`config.mk`:
```
export PLATFORM = asap7
export DESIGN_NAME = pipe_stage_reg
export DESIGN_NICKNAME = d
export VERILOG_FILES = /design/src/rtl/pipe_pkg.sv /design/src/rtl/pipe_data_reg.sv /design/src/rtl/pipe_stage_reg.sv
export SDC_FILE = /design/constraint.sdc
export NUM_CORES = 1
export LEC_CHECK = 0
export BUFFER_PORTS_ARGS = -buffer_cell BUFx2_ASAP7_75t_R
export CAP_MARGIN = 20
export CORE_MARGIN = 1.5
export CORE_UTILIZATION = 59
export CORNER = TC
export CTS_BUF_LIST = BUFx4_ASAP7_75t_R
export DETAILED_ROUTE_END_ITERATION = 8
export PLACE_DENSITY = 0.91
export SLEW_MARGIN = 10
export SYNTH_ARGS = -nofsm -noshare
export SYNTH_HDL_FRONTEND = slang
export SYNTH_SLANG_ARGS = --single-unit
```
`constraint.sdc`:
```
# times in ps, capacitances in fF
create_clock -name clk -period 330 [get_ports clk]
set_clock_uncertainty 5 [all_clocks]
set_input_delay 99 -clock clk [delete_from_list [all_inputs] [get_ports clk]]
set_output_delay 99 -clock clk [all_outputs]
set_load 2 [all_outputs]
```
`src/rtl/pipe_pkg.sv`:
```
// Shared constants for the pipeline-stage register: FSM state encoding and
// the width of the occupancy count.
package pipe_pkg;

   localparam int CNT_W = 2;

   typedef enum logic [1:0] {
      ST_EMPTY = 2'd0,
      ST_ONE   = 2'd1,
      ST_FULL  = 2'd2
   } state_e;

endpackage

```
`src/rtl/pipe_data_reg.sv`:
```
// Single payload register with load enable and synchronous clear.
// The clear input takes priority over the load input.
module pipe_data_reg #(
   parameter int               WIDTH     = 32,
   parameter logic [WIDTH-1:0] RESET_VAL = '0
) (
   input  logic             clk,
   input  logic             resetn,
   input  logic             i_load,
   input  logic             i_clear,
   input  logic [WIDTH-1:0] i_d,
   output logic [WIDTH-1:0] o_q
);

   logic [WIDTH-1:0] r_q;

   always_ff @(posedge clk or negedge resetn) begin
      if (!resetn) begin
         r_q <= RESET_VAL;
      end else if (i_clear) begin
         r_q <= RESET_VAL;
      end else if (i_load) begin
         r_q <= i_d;
      end
   end

   assign o_q = r_q;

endmodule

```
`src/rtl/pipe_stage_reg.sv`:
```
// Pipeline-stage register with valid/ready handshake, synchronous flush and
// an optional two-entry skid buffer (SKID=1) that registers o_ready.
module pipe_stage_reg
   import pipe_pkg::*;
#(
   parameter int               WIDTH     = 32,
   parameter logic [WIDTH-1:0] RESET_VAL = '0,
   parameter bit               SKID      = 1'b1
) (
   input  logic             clk,
   input  logic             resetn,
   input  logic             i_valid,
   output logic             o_ready,
   input  logic [WIDTH-1:0] i_data,
   output logic             o_valid,
   input  logic             i_ready,
   output logic [WIDTH-1:0] o_data,
   input  logic             i_flush,
   output logic [CNT_W-1:0] o_count
);

   // Handshake: a beat moves on a rising edge when valid and ready are both
   // high; valid never waits on ready, and o_data/o_valid hold while stalled.
   logic             w_accept;
   logic             w_take;
   logic             w_main_load;
   logic [WIDTH-1:0] w_main_d;

   assign w_accept = i_valid & o_ready;
   assign w_take   = o_valid & i_ready;

   pipe_data_reg #(
      .WIDTH     (WIDTH),
      .RESET_VAL (RESET_VAL)
   ) u_main (
      .clk     (clk),
      .resetn  (resetn),
      .i_load  (w_main_load),
      .i_clear (i_flush),
      .i_d     (w_main_d),
      .o_q     (o_data)
   );

   generate
      if (SKID) begin : g_skid
         state_e           r_state;
         logic             r_ready;
         logic             r_valid;
         logic [CNT_W-1:0] r_count;
         logic             w_skid_load;
         logic [WIDTH-1:0] w_skid_q;

         // Main entry loads from upstream, except when draining the skid.
         assign w_main_load = ((r_state == ST_EMPTY) && w_accept) ||
                              ((r_state == ST_ONE) && w_accept && w_take) ||
                              ((r_state == ST_FULL) && w_take);
         assign w_main_d    = (r_state == ST_FULL) ? w_skid_q : i_data;
         assign w_skid_load = (r_state == ST_ONE) && w_accept && !w_take;

         pipe_data_reg #(
            .WIDTH     (WIDTH),
            .RESET_VAL (RESET_VAL)
         ) u_skid (
            .clk     (clk),
            .resetn  (resetn),
            .i_load  (w_skid_load),
            .i_clear (i_flush),
            .i_d     (i_data),
            .o_q     (w_skid_q)
         );

         always_ff @(posedge clk or negedge resetn) begin
            if (!resetn) begin
               r_state <= ST_EMPTY;
               r_ready <= 1'b1;
               r_valid <= 1'b0;
               r_count <= CNT_W'(0);
            end else if (i_flush) begin
               r_state <= ST_EMPTY;
               r_ready <= 1'b1;
               r_valid <= 1'b0;
               r_count <= CNT_W'(0);
            end else begin
               case (r_state)
                  ST_EMPTY: begin
                     if (w_accept) begin
                        r_state <= ST_ONE;
                        r_valid <= 1'b1;
                        r_count <= CNT_W'(1);
                     end
                  end
                  ST_ONE: begin
                     if (w_accept && !w_take) begin
                        r_state <= ST_FULL;
                        r_ready <= 1'b0;
                        r_count <= CNT_W'(2);
                     end else if (!w_accept && w_take) begin
                        r_state <= ST_EMPTY;
                        r_valid <= 1'b0;
                        r_count <= CNT_W'(0);
                     end
                  end
                  ST_FULL: begin
                     if (w_take) begin
                        r_state <= ST_ONE;
                        r_ready <= 1'b1;
                        r_count <= CNT_W'(1);
                     end
                  end
                  default: begin
                     r_state <= ST_EMPTY;
                     r_ready <= 1'b1;
                     r_valid <= 1'b0;
                     r_count <= CNT_W'(0);
                  end
               endcase
            end
         end

         assign o_ready = r_ready;
         assign o_valid = r_valid;
         assign o_count = r_count;
      end else begin : g_single
         logic r_valid;

         always_ff @(posedge clk or negedge resetn) begin
            if (!resetn) begin
               r_valid <= 1'b0;
            end else if (i_flush) begin
               r_valid <= 1'b0;
            end else if (w_accept) begin
               r_valid <= 1'b1;
            end else if (w_take) begin
               r_valid <= 1'b0;
            end
         end

         assign w_main_load = w_accept;
         assign w_main_d    = i_data;
         assign o_ready     = !r_valid | i_ready;
         assign o_valid     = r_valid;
         assign o_count     = CNT_W'(r_valid);
      end
   endgenerate

endmodule
```
==> impl.org, run 1 <==
** Run status
- The run finished with clean final reports.

** Timing
- After routing, the total negative slack on setup checks comes to 0 ps.
- The number of pins with negative max-slew slack in the final report was 0.
- For the pin with the worst max-slew slack, the measured transition is between 150 and 200 ps.
- Setup repair after global routing missed its margin :: false
- The worst path needs ~300 ps of the cycle, external delays included.
- Setup violators final :: 0
- Final Hold Viols :: 0
- Derived from the worst setup path, the maximum achievable clock frequency is 3340 MHz.
- Measured against its own limit, the worst slew margin works out to 0.462.
- Dividing the final minimum period by the clock period gives 0.906.

** Placement
- Routability-driven placement congestion ratio :: about 0.54
- Half-perimeter wire length after detailed placement :: ~880 µm
- Count of buffers inserted at the top-level ports :: a little over 70

** Synth
- The number of different library cells used by synthesis comes to 26.
- In the synthesized netlist, the number of instances is approximately 390.
- In this run, synthesis produced a sequential element count of between 60 and 70.
- After synthesis the cells add up to between 50 and 60 µm².
- Of the post-synthesis cell area, the dominant cell type holds 0.437.
- Post-Synthesis Mean Instance Area :: about 0.15 µm²
- Leading cell types by total area after synthesis :: DFFASRHQNx1_ASAP7_75t_R, AOI211x1_ASAP7_75t_R, AO21x1_ASAP7_75t_R, OA211x2_ASAP7_75t_R, OAI21x1_ASAP7_75t_R
- Warnings from Yosys :: 1
- Post-synth top area cell :: DFFASRHQNx1_ASAP7_75t_R
- Of the synthesized area, sequential elements account for 0.437.

** Worst setup path
- Worst reg2reg path endpoint :: g_skid.u_skid.o_q[2]$_DFFE_PN0P_
- The worst setup path is of the register to output port kind.
- Type of destination of the critical path :: output port
- Slack of the worst reg-to-reg path :: approximately 56 ps
- The worst register-to-register path begins at o_count[1]$_DFFE_PN0P_.
- Count of cells along the worst register-to-register path :: 3
- Signal arrival time at the worst endpoint :: 195 ps
- At the worst endpoint, the required time is about 230 ps.
- Along the worst path, the maximum fanout reaches 10.
- The worst setup path is launched from a register.

** Route
- Detail Route Antenna Nets :: 0
- For this run, design rule violations remaining after detail routing come to 0.
- Iter 0 DRT Violations :: 109
- After detailed routing, the M4 layer carries around 140 µm of wire.
- For this block, wires on M2 add up to 391 µm.
- The highest metal layer carrying signal wires in the routed design is M5.
- Via count :: 4311
- After detailed routing, the average wire length per cell comes to between 2 and 2.5 µm.
- Wire segments on M3 add up to approximately 650 µm in the final route.
- Length of the first detailed-routing pass in iterations :: 4
- Routed WL :: between 1 and 1.5 mm
- Vias per Instance :: a little over 7

** Power
- Share of total power in combinational logic :: 0.395
- Of the total power, the clock network draws 0.241.
- Int Power :: 0.351 mW
- In this run the power density over the cells is between 8000 and 9000 nW/µm².
- Total power :: 0.585 mW
- Of the total power, the share spent switching nets is 0.399.
- The analysis attributes to net switching a power of approximately 0.23 mW.
- Proportion of power drawn by flip-flops and latches :: 0.364
- The worst-case IR drop observed on VDD is 0.00257 V.
- In this run the static leakage power is ~42 nW.

** Final layout
- The filler cells instantiated in the layout total about 500.
- Ratio of cells with drive above 1 in the final layout :: 0.284
- In the layout the commonest cells are BUFx2_ASAP7_75t_R, DFFASRHQNx1_ASAP7_75t_R, TIEHIx1_ASAP7_75t_R, INVx1_ASAP7_75t_R, AO21x1_ASAP7_75t_R.
- N_diodes :: 0
- Signed area change from the synthesized netlist to the final layout :: 16.8%
- Layout Nets :: between 500 and 600
- Leaving out fill and tap cells, the most frequent cell in the layout is BUFx2_ASAP7_75t_R.

** Clock tree
- Number of buffers created by CTS :: 9
- Root buffer cell :: BUFx4_ASAP7_75t_R
- Skew-Pair Late Insertion Delay :: 61 ps
- The H-tree generated during clock tree synthesis spans 3 levels.
- # hold bufs at CTS :: 0
- Maximum clock insertion buffer count :: 2
- Once the clock tree was built, the resizer swapped 0 gates to a different size.
- CTS tree :: built
- Post-CTS setup buffers :: 0
- Number of clock sinks :: 68
- Clock slew at reported path FFs :: 21 ps

** Global routing
- Via count of the first global-routing pass :: roughly 4000
- Remaining global-route overflow :: 0
- The first global-routing pass estimated approximately 2.0 mm of wire.
- Entering global routing, the biggest net connects 69 pins.
- Total track usage :: 0.0915

** Die
- The total area inside the core boundary comes to ~97 µm².
- Number of core rows :: 36
- For this design the top-level I/O count stands at 73.
- From bottom edge to top edge, the die measures ~13 µm.
- The die is roughly 13 µm wide.
- The die covers about 170 µm².
- Starting density of the core :: 0.611

** Run
- Max-cap violations in this run came to 0.

** Min path
- Class of the tightest hold or removal check :: input port to asynchronous set/reset pin
kinds of logic (layout without fill, tap and decap cells):
logic type      Yosys count  after routing  synth area share
flops                    68             68             0.437
simple gates             11             11            0.0200
buf+inv                 113            173             0.114
other cells               1             68          0.000742
compound gates          201            201             0.428
synthesized netlist by cell type:
library cell / number
OR3x1_ASAP7_75t_R: 1
AOI21x1_ASAP7_75t_R: 1
INVx1_ASAP7_75t_R: 67
OR4x1_ASAP7_75t_R: 1
AO21x1_ASAP7_75t_R: 66
AO21x2_ASAP7_75t_R: 1
AND3x4_ASAP7_75t_R: 1
AOI211x1_ASAP7_75t_R: 64
OAI21x1_ASAP7_75t_R: 32
BUFx3_ASAP7_75t_R: 8
AND2x2_ASAP7_75t_R: 2
DFFASRHQNx1_ASAP7_75t_R: 68
NAND2x1_ASAP7_75t_R: 2
AO221x1_ASAP7_75t_R: 1
BUFx2_ASAP7_75t_R: 29
AND4x1_ASAP7_75t_R: 2
OR2x2_ASAP7_75t_R: 1
INVx2_ASAP7_75t_R: 1
INVx3_ASAP7_75t_R: 2
OA211x2_ASAP7_75t_R: 33
TIEHIx1_ASAP7_75t_R: 1
INVx4_ASAP7_75t_R: 1
BUFx4f_ASAP7_75t_R: 1
OA21x2_ASAP7_75t_R: 3
NAND2x2_ASAP7_75t_R: 1
BUFx6f_ASAP7_75t_R: 4
critical path: stages, from the launching register on:
cell and delay (ps):
DFFASRHQNx1_ASAP7_75t_R 81, INVx4_ASAP7_75t_R 25, BUFx2_ASAP7_75t_R 27
through the flow:
step                       util  instances  worst slack (ps)  area, µm²  hold WS [ps]
after floorplan               -        461              73.9       61.9          67.3
after global placement    0.700        579              28.8       67.6          67.6
after detailed placement  0.700        579              23.9       67.6          68.5
after CTS                 0.713        593              32.2       68.9          58.8
after global routing      0.713        593              25.4       68.9          46.2
final                     0.713        593              30.9       68.9          43.3
cell type report:
| type | count | area, µm² | area share |
|---|---|---|---|
| tie cells | 68 | 2.97 | 0.0432 |
| inverters | 71 | 3.22 | 0.0468 |
| repair buffers | 88 | 7.12 | 0.103 |
| well taps | 72 | 2.10 | 0.0305 |
| clock inverters | 4 | 0.248 | 0.00360 |
| flip-flops and latches | 68 | 25.8 | 0.374 |
| multi-input cells | 212 | 26.4 | 0.383 |
| clock buffers | 10 | 1.02 | 0.0148 |
flip-flops by register name, indices dropped and copies added, names as in the netlist:
signal	flops
g_skid.u_skid.o_q	32
u_main.o_q	32
o_count	2
o_ready	1
o_valid	1
power groups by stage:
stage | Combinational (mW) | Clock [mW] | Sequential (mW)
3_5_place_dp | 0.231 | 0 | 0.218
3_3_place_gp | 0.228 | 0 | 0.217
5_1_grt | 0.245 | 0.148 | 0.214
4_1_cts | 0.232 | 0.140 | 0.213
2_1_floorplan | 0.186 | 0 | 0.217
6_report | 0.231 | 0.141 | 0.213
layer usage:
metal | vias up | GRT usage
M1 | 1557 | -
M2 | 2358 | 0.203
M3 | 342 | 0.194
M4 | 54 | 0.0212
M5 | 0 | 0.0269
M6 | 0 | 0
M7 | - | 0
worst max-delay path by stage:
stage,from,to,cells past startpoint
floorplan,i_ready,g_skid.u_skid.o_q[12]$_DFFE_PN0P_,6
global placement,i_valid,g_skid.u_skid.o_q[20]$_DFFE_PN0P_,4
detailed placement,i_valid,g_skid.u_skid.o_q[20]$_DFFE_PN0P_,4
CTS,o_count[1]$_DFFE_PN0P_,o_count[1],2
global route,o_count[1]$_DFFE_PN0P_,o_count[1],2
finish,o_count[1]$_DFFE_PN0P_,o_count[1],2
Power figures use the tool's default switching activity.
==> inputs of run 2 (changes only) <==
--- a/config.mk
+++ b/config.mk
@@ -5,14 +5,15 @@
 export SDC_FILE = /design/constraint.sdc
 export NUM_CORES = 1
 export LEC_CHECK = 0
+export ABC_AREA = 1
 export BUFFER_PORTS_ARGS = -buffer_cell BUFx2_ASAP7_75t_R
 export CAP_MARGIN = 20
 export CORE_MARGIN = 1.5
-export CORE_UTILIZATION = 59
+export CORE_UTILIZATION = 61
 export CORNER = TC
 export CTS_BUF_LIST = BUFx4_ASAP7_75t_R
 export DETAILED_ROUTE_END_ITERATION = 8
-export PLACE_DENSITY = 0.91
+export PLACE_DENSITY = 0.92
 export SLEW_MARGIN = 10
 export SYNTH_ARGS = -nofsm -noshare
 export SYNTH_HDL_FRONTEND = slang
==> run 2 against run 1 <==
Power increased by 38%. Hold slack got worse by 10 ps. Combinational power increased by 81%. Global-route usage increased by 0.075 points. Die area increased by 19%. Final cell count increased by 16%. Critical endpoint is now o_count[0]. Largest cell class unchanged. Largest power group unchanged.
==> impl.org, run 2 <==
** Route
- Using the TritonRoute via totals, the vias-per-cell ratio works out to a little under 7.
- The detail route stage leaves a number of antenna-violating nets equal to 0.
- Routed WL :: roughly 1.4 mm
- After the first detailed-routing iteration, the DRC count stood at 64.
- The routed layout has between 4000 and 5000 vias.
- Length of the first detailed-routing pass in iterations :: 4
- For this run, design rule violations remaining after detail routing come to 0.
- Wire length per cell after detailed routing :: slightly above 2 µm

** Die
- Boundary pin count :: 73
- The die covers between 200 and 250 µm².
- After floorplanning, the core was divided into a little over 40 placement rows.
- The initial utilization of the core area, before any placement, comes to 0.619.
- The region available for standard cell placement spans approximately 120 µm².
- Vertical extent of the die :: 14.2 µm
- In this run the horizontal extent of the chip is roughly 14 µm.

** Synth
- Cells after synthesis :: approximately 470
- OAI21x1_ASAP7_75t_R is the most common cell in the netlist.
- Among all flip-flop cells after synthesis, the most frequent one is DFFASRHQNx1_ASAP7_75t_R.
- In the synthesized netlist, the cells that appear most often are OAI21x1_ASAP7_75t_R, NAND3x1_ASAP7_75t_R, DFFASRHQNx1_ASAP7_75t_R.
- Warnings from Yosys :: 1
- Number of unique standard cell types used by synthesis :: 25
- Share of Yosys cell area claimed by the top area cell type :: 0.337
- In this run, synthesis produced a sequential element count of just under 70.
- Post-synth top area cell :: DFFASRHQNx1_ASAP7_75t_R
- After synthesis, the mean cell area works out to 0.162 µm².
- Proportion of synthesized chip area in sequential cells :: 0.337
- Share of async-settable or async-resettable flops after synthesis :: 1.00
- After synthesis the cells add up to 76.6 µm².
- Leading cell types by total area after synthesis :: DFFASRHQNx1_ASAP7_75t_R, NAND3x1_ASAP7_75t_R, OAI21x1_ASAP7_75t_R, NAND3x2_ASAP7_75t_R, NAND2x2_ASAP7_75t_R

** Timing
- In this run the tightest slew margin relative to its limit is 0.645.
- Timing-limited maximum frequency :: between 3000 and 4000 MHz
- Post-Route Setup TNS :: 0 ps
- For the pin with the worst max-slew slack, the measured transition is ~110 ps.
- Post-route clock period utilization :: 0.941
- The count of endpoints failing hold in the final timing report is 0.
- Setup violations remaining at the end of the flow were counted as 0.
- The clock period could shrink to 310 ps.
- The number of pins with negative max-slew slack in the final report was 0.
- Setup repair after global routing left no endpoint under its margin.

** Worst setup path
- Counting cells, the worst reg-to-reg path comes to 6.
- Signal arrival time at the worst endpoint :: between 200 and 250 ps
- Worst-path maximum fanout :: 13
- Count of buffering cells on the critical path with inverters included :: 2
- Reg-to-reg startpoint :: o_count[0]$_DFFE_PN0P_
- Cell Chain, Critical Path :: INVx8 -> BUFx2
- The kind of cell with the highest combined delay along the critical path is flip-flops.
- Worst path depth :: 2
- On the worst path, the slowest cell contributes a delay of a little under 90 ps.
- Among all stages on the critical path, the largest delay is contributed by DFFASRHQNx1_ASAP7_75t_R.
- Type of destination of the critical path :: output port
- Kind of critical path :: register to output port
- The critical path starts at o_count[0]$_DFFE_PN0P_.
- Req. time, crit path :: around 230 ps
- Startpoint type of the worst setup path :: register

** Clock tree
- Maximum clock insertion buffer count :: 2
- The H-tree was split into 3 levels.
- Number of buffers created by CTS :: 9
- For this design, the sink count on the clock tree is 68.
- Number of gates resized after CTS :: 0
- Skew-Pair Late Insertion Delay :: about 63 ps
- The root buffer cell chosen for the clock tree is BUFx4_ASAP7_75t_R.
- Clock slew at reported path FFs :: 22 ps
- CTS tree :: built
- Post-CTS setup buffers :: 1
- Buffers inserted to repair hold after CTS numbered 0.

** Run status
- Status :: finished clean

** Global routing
- The total overflow left after global routing is 0.
- Entering global routing, the biggest net connects 35 pins.
- Total track usage :: 0.0922
- Via count of the first global-routing pass :: around 4600
- The first global-routing pass estimated about 2.3 mm of wire.

** Power
- Lkg Pwr :: 55.6 nW
- Dividing total power by cell area gives a power density of around 9400 nW/µm².
- Peak ir drop on the vdd network :: ~0.0057 V

** Final layout
- Utilization after layout :: 0.693
- Commonest non-fill, non-tap cells in the layout :: OAI21x1_ASAP7_75t_R, NAND3x1_ASAP7_75t_R, BUFx2_ASAP7_75t_R, DFFASRHQNx1_ASAP7_75t_R, TIEHIx1_ASAP7_75t_R
- Commonest non-fill, non-tap cell in the layout :: OAI21x1_ASAP7_75t_R
- Of the cells placed in the final design, the portion with a size suffix greater than 1 is 0.288.
- The number of antenna diodes in the final layout is 0.
- Layout Nets :: about 640
- From synthesis to final layout, the design area changed by 12.0%.

** Run
- Total of max-cap violations :: 0

** Placement
- Half-perimeter wire length after detailed placement :: between 1 and 1.5 mm
- Routability-driven placement finished with a final weighted congestion of 0.532.
- Count of buffers inserted at the top-level ports :: a little over 70

** Min path
- The path class of the tightest hold or removal check is input port to asynchronous set/reset pin.
run 2: path summary, 6_finish.rpt:
kind | end | slack, ps
setup / recovery | o_count[0] | 20
hold / removal | g_skid.u_skid.o_q[14]$_DFFE_PN0P_ | 33
setup reg to reg | u_main.o_q[21]$_DFFE_PN0P_ | 24
hold reg to reg | g_skid.u_skid.o_q[12]$_DFFE_PN0P_ | 51
max in group asynchronous | g_skid.u_skid.o_q[0]$_DFFE_PN0P_ | 191
min in group clk | g_skid.u_skid.o_q[12]$_DFFE_PN0P_ | 51
run 2: report_power, final:
| group | switching [mW] | leakage (nW) | total, mW | internal, mW |
|---|---|---|---|---|
| sequential | 0.0228 | 10.4 | 0.241 | 0.218 |
| clock | 0.0867 | 1.54 | 0.150 | 0.0630 |
| combinational | 0.300 | 43.7 | 0.419 | 0.119 |
run 2: cell type report:
| class | instances | area (µm²) |
|---|---|---|
| Multi-Input combinational cell | 288 | 41.3 |
| Tap cell | 82 | 2.39 |
| Sequential cell | 68 | 25.8 |
| Inverter | 73 | 3.48 |
| Clock inverter | 4 | 0.248 |
| Tie cell | 68 | 2.97 |
| Timing Repair Buffer | 96 | 8.46 |
| Fill cell | 536 | 38.0 |
| Clock buffer | 11 | 1.12 |
run 2: worst reg2reg max path, stage delays in order, from the launching register on:
cell and delay (ps):
DFFASRHQNx1_ASAP7_75t_R 87, INVx8_ASAP7_75t_R 25, NOR2x2_ASAP7_75t_R 19, AOI21x1_ASAP7_75t_R 45, INVx5_ASAP7_75t_R 49, OAI21x1_ASAP7_75t_R 60
NAND2x2_ASAP7_75t_R 11
run 2: metal layers:
layer  global-route usage  vias up  wire length, µm
M2                  0.197     2646              466
M4                 0.0231       57              129
M5                 0.0296        0               58
M6                      0        0                0
M7                      0        -                0
M1                      -     1726                -
M3                  0.198      267              772
run 2: cells by family after synthesis:
group	Yosys count	synth area share
AND/OR/NAND/NOR	148	0.326
AO/OA/AOI/OAI	139	0.211
buffers and inverters	116	0.124
flip-flops	68	0.337
XOR/XNOR	1	0.00209
other	1	0.000571
run 2: through the flow:
stage	area [µm²]	setup WS, ps	std cells	hold WS, ps	total power, mW
finish	85.7	19.6	690	33.1	0.809
global route	85.7	10.9	690	31.2	0.839
CTS	85.7	18.9	690	34.2	0.812
detailed placement	84.3	8.57	674	52.0	0.666
global placement	84.3	16.6	674	51.1	0.657
floorplan	79.5	57.5	540	49.8	0.619
==> inputs of run 3 (changes only) <==
--- a/config.mk
+++ b/config.mk
@@ -9,11 +9,12 @@
 export BUFFER_PORTS_ARGS = -buffer_cell BUFx2_ASAP7_75t_R
 export CAP_MARGIN = 20
 export CORE_MARGIN = 1.5
-export CORE_UTILIZATION = 61
+export CORE_UTILIZATION = 43
 export CORNER = TC
 export CTS_BUF_LIST = BUFx4_ASAP7_75t_R
 export DETAILED_ROUTE_END_ITERATION = 8
-export PLACE_DENSITY = 0.92
+export PLACE_DENSITY = 0.71
+export SKIP_CTS_REPAIR_TIMING = 1
 export SLEW_MARGIN = 10
 export SYNTH_ARGS = -nofsm -noshare
 export SYNTH_HDL_FRONTEND = slang
==> run 3 against run 2 <==
Die area is 32% higher. Via count is 0.15% lower. Final cell count is 2.5% higher. Critical path depth stayed put. Worst setup slack worse by 5.3 ps. Maximum frequency is 1.7% lower. Non-clock buffer count is 2 higher. Clock power hardly changed. Hold slack better by 15 ps.
==> impl.org, run 3 (same netlist as run 2, synthesis figures left out) <==
** Power
- The share of total power dissipated in sequential elements is 0.296.
- Total power :: ~0.81 mW
- Of the total power, combinational logic draws 0.518.
- Int Power :: 0.397 mW
- In this run the static leakage power is around 56 nW.
- Of the total power, the share spent switching nets is 0.511.
- In this run the power density over the cells is around 9400 nW/µm².
- Switching power of the nets :: between 0.4 and 0.5 mW
- IR analysis of the VDD net gives a maximum drop of between 0.003 and 0.004 V.
- Of the total power, the clock network draws 0.186.

** Timing
- Measured against its own limit, the worst slew margin works out to 0.569.
- Setup WS post-layout :: 14.3 ps
- Final slew viol count :: 0
- On the final layout, the worst hold slack is a little under 50 ps.
- The worst path needs roughly 320 ps of the cycle, external delays included.
- The count of endpoints failing hold in the final timing report is 0.
- Timing-limited maximum frequency :: between 3000 and 4000 MHz
- Setup violators final :: 0
- Tightest Pin Transition :: approximately 140 ps
- Dividing the final minimum period by the clock period gives 0.957.
- Setup repair after global routing missed its margin :: false

** Placement
- At the end of routability-driven placement, the weighted congestion stood at a little under 0.6.
- Count of buffers inserted at the top-level ports :: between 70 and 80
- After detailed placement, the design holds a cell count of 690.
- Worst setup slack before clock tree synthesis :: approximately 13 ps
- Half-perimeter wire length after detailed placement :: 1.11 mm

** Clock tree
- Number of buffers created by CTS :: 9
- No sink is reached through more buffers than the 2 on the longest clock path.
- Skew-Pair Late Insertion Delay :: around 64 ps
- Number of clock sinks :: just under 70
- CTS tree :: built
- Clock slew at reported path FFs :: 25 ps
- Level count of the clock H-tree :: 3
- Root buffer cell :: BUFx4_ASAP7_75t_R

** Route
- Via count :: around 4700
- Wire length per cell after detailed routing :: ~2.1 µm
- Iter 0 DRT Violations :: ~110
- The final layout contains routed wiring with a total length of 1.48 mm.
- Remaining design rule violation count :: 0
- In this run the remaining antenna-violating nets after routing total 0.
- For this run, the detailed router's first-pass iteration total came to 4.
- Vias per Instance :: 6.63

** Final layout
- Of the cells placed in the final design, the portion with a size suffix greater than 1 is 0.293.
- Fill cells in the final layout number between 800 and 900.
- Sequential cell area :: about 26 µm²
- From synthesis to final layout, the design area changed by 12.7%.
- At the end of the flow, the number of nets in the layout was approximately 640.
- In the layout the commonest cells are OAI21x1_ASAP7_75t_R, NAND3x1_ASAP7_75t_R, BUFx2_ASAP7_75t_R, DFFASRHQNx1_ASAP7_75t_R, TIEHIx1_ASAP7_75t_R.
- Utilization after layout :: 0.501
- Commonest non-fill, non-tap cell in the layout :: OAI21x1_ASAP7_75t_R
- The number of antenna diodes in the final layout is 0.
- Final instance count without filler cells :: 707
- In the final layout, the multi-input gates occupy ~41 µm².

** Worst setup path
- The worst setup path is captured at an output port.
- Data on the critical path arrives at its endpoint at approximately 210 ps.
- Worst-path maximum fanout :: 13
- Startpoint type of the worst setup path :: register
- The critical path is of the register to output port type.
- Req. time, crit path :: 226 ps

** Run
- Total of max-cap violations :: 0

** Die
- The region available for standard cell placement spans about 170 µm².
- Number of core rows :: 48
- The floorplan step defined a die boundary enclosing roughly 270 µm².
- Measured along the y axis, the die boundary spans ~16 µm.
- The die is 16.3 µm wide.
- Pin placement for this block handled 73 I/O pins.
- Starting density of the core :: 0.445

** Run status
- Status :: finished clean

** Min path
- Class of the tightest hold or removal check :: input port to asynchronous set/reset pin

** Global routing
- Total track usage :: 0.0709
- First-pass GRT wire length :: between 2 and 2.5 mm
- The number of global-route vias before repair was between 4000 and 5000.
- Entering global routing, the biggest net connects 35 pins.
- Remaining global-route overflow :: 0
==> run 3: changes by cell type in the layout (fill, tap and decap cells not counted), sizes merged <==
cell	previous run	this run
INV	77	79
BUF	107	108
==> run 3: per-layer routing <==
layer  vias up  wire (µm)  global-route usage  share of wire
M2        2683        527               0.159           0.36
M3         222        756               0.142           0.51
M6           0          0                   0              0
M7           -          0                   0              0
M4          55        137              0.0231          0.093
M1        1729          -                   -              -
M5           0         53              0.0219          0.036
==> run 3: path summary, 6_finish.rpt <==
path	from	end	slack (ps)	cells past startpoint
min	resetn	u_main.o_q[29]$_DFFE_PN0P_	48	1
max in group asynchronous	resetn	u_main.o_q[18]$_DFFE_PN0P_	184	2
min reg2reg	g_skid.u_skid.o_q[6]$_DFFE_PN0P_	g_skid.u_skid.o_q[6]$_DFFE_PN0P_	51	1
max	o_count[1]$_DFFE_PN0P_	o_count[1]	14	2
min in group clk	g_skid.u_skid.o_q[6]$_DFFE_PN0P_	g_skid.u_skid.o_q[6]$_DFFE_PN0P_	51	1
max reg2reg	o_count[0]$_DFFE_PN0P_	u_main.o_q[9]$_DFFE_PN0P_	32	6
==> run 3: final cells by class <==
type | instances | area share
Clock buffer | 10 | 0.0118
Timing Repair Buffer | 98 | 0.0993
Tie cell | 68 | 0.0345
Sequential cell | 68 | 0.299
Clock inverter | 6 | 0.00456
Multi-Input combinational cell | 288 | 0.478
Tap cell | 96 | 0.0324
Inverter | 73 | 0.0404
==> run 3: critical path, stage by stage (launching register included) <==
cell and delay [ps]:
DFFASRHQNx1_ASAP7_75t_R 82, INVx5_ASAP7_75t_R 33, BUFx2_ASAP7_75t_R 30
==> run 3: stage by stage <==
stage / setup TNS [ps] / instance area, µm²
4_1_cts: -3.54 / 86.2
3_3_place_gp: 0 / 84.8
5_1_grt: 0 / 86.3
6_report: 0 / 86.3
2_1_floorplan: 0 / 79.5
3_5_place_dp: 0 / 84.8
==> run 3: power by group through the flow <==
stage	clock network (mW)	logic (mW)	registers, mW
CTS	0.152	0.423	0.241
global route	0.160	0.442	0.242
floorplan	0	0.378	0.241
detailed placement	0	0.422	0.246
finish	0.151	0.420	0.240
global placement	0	0.418	0.246
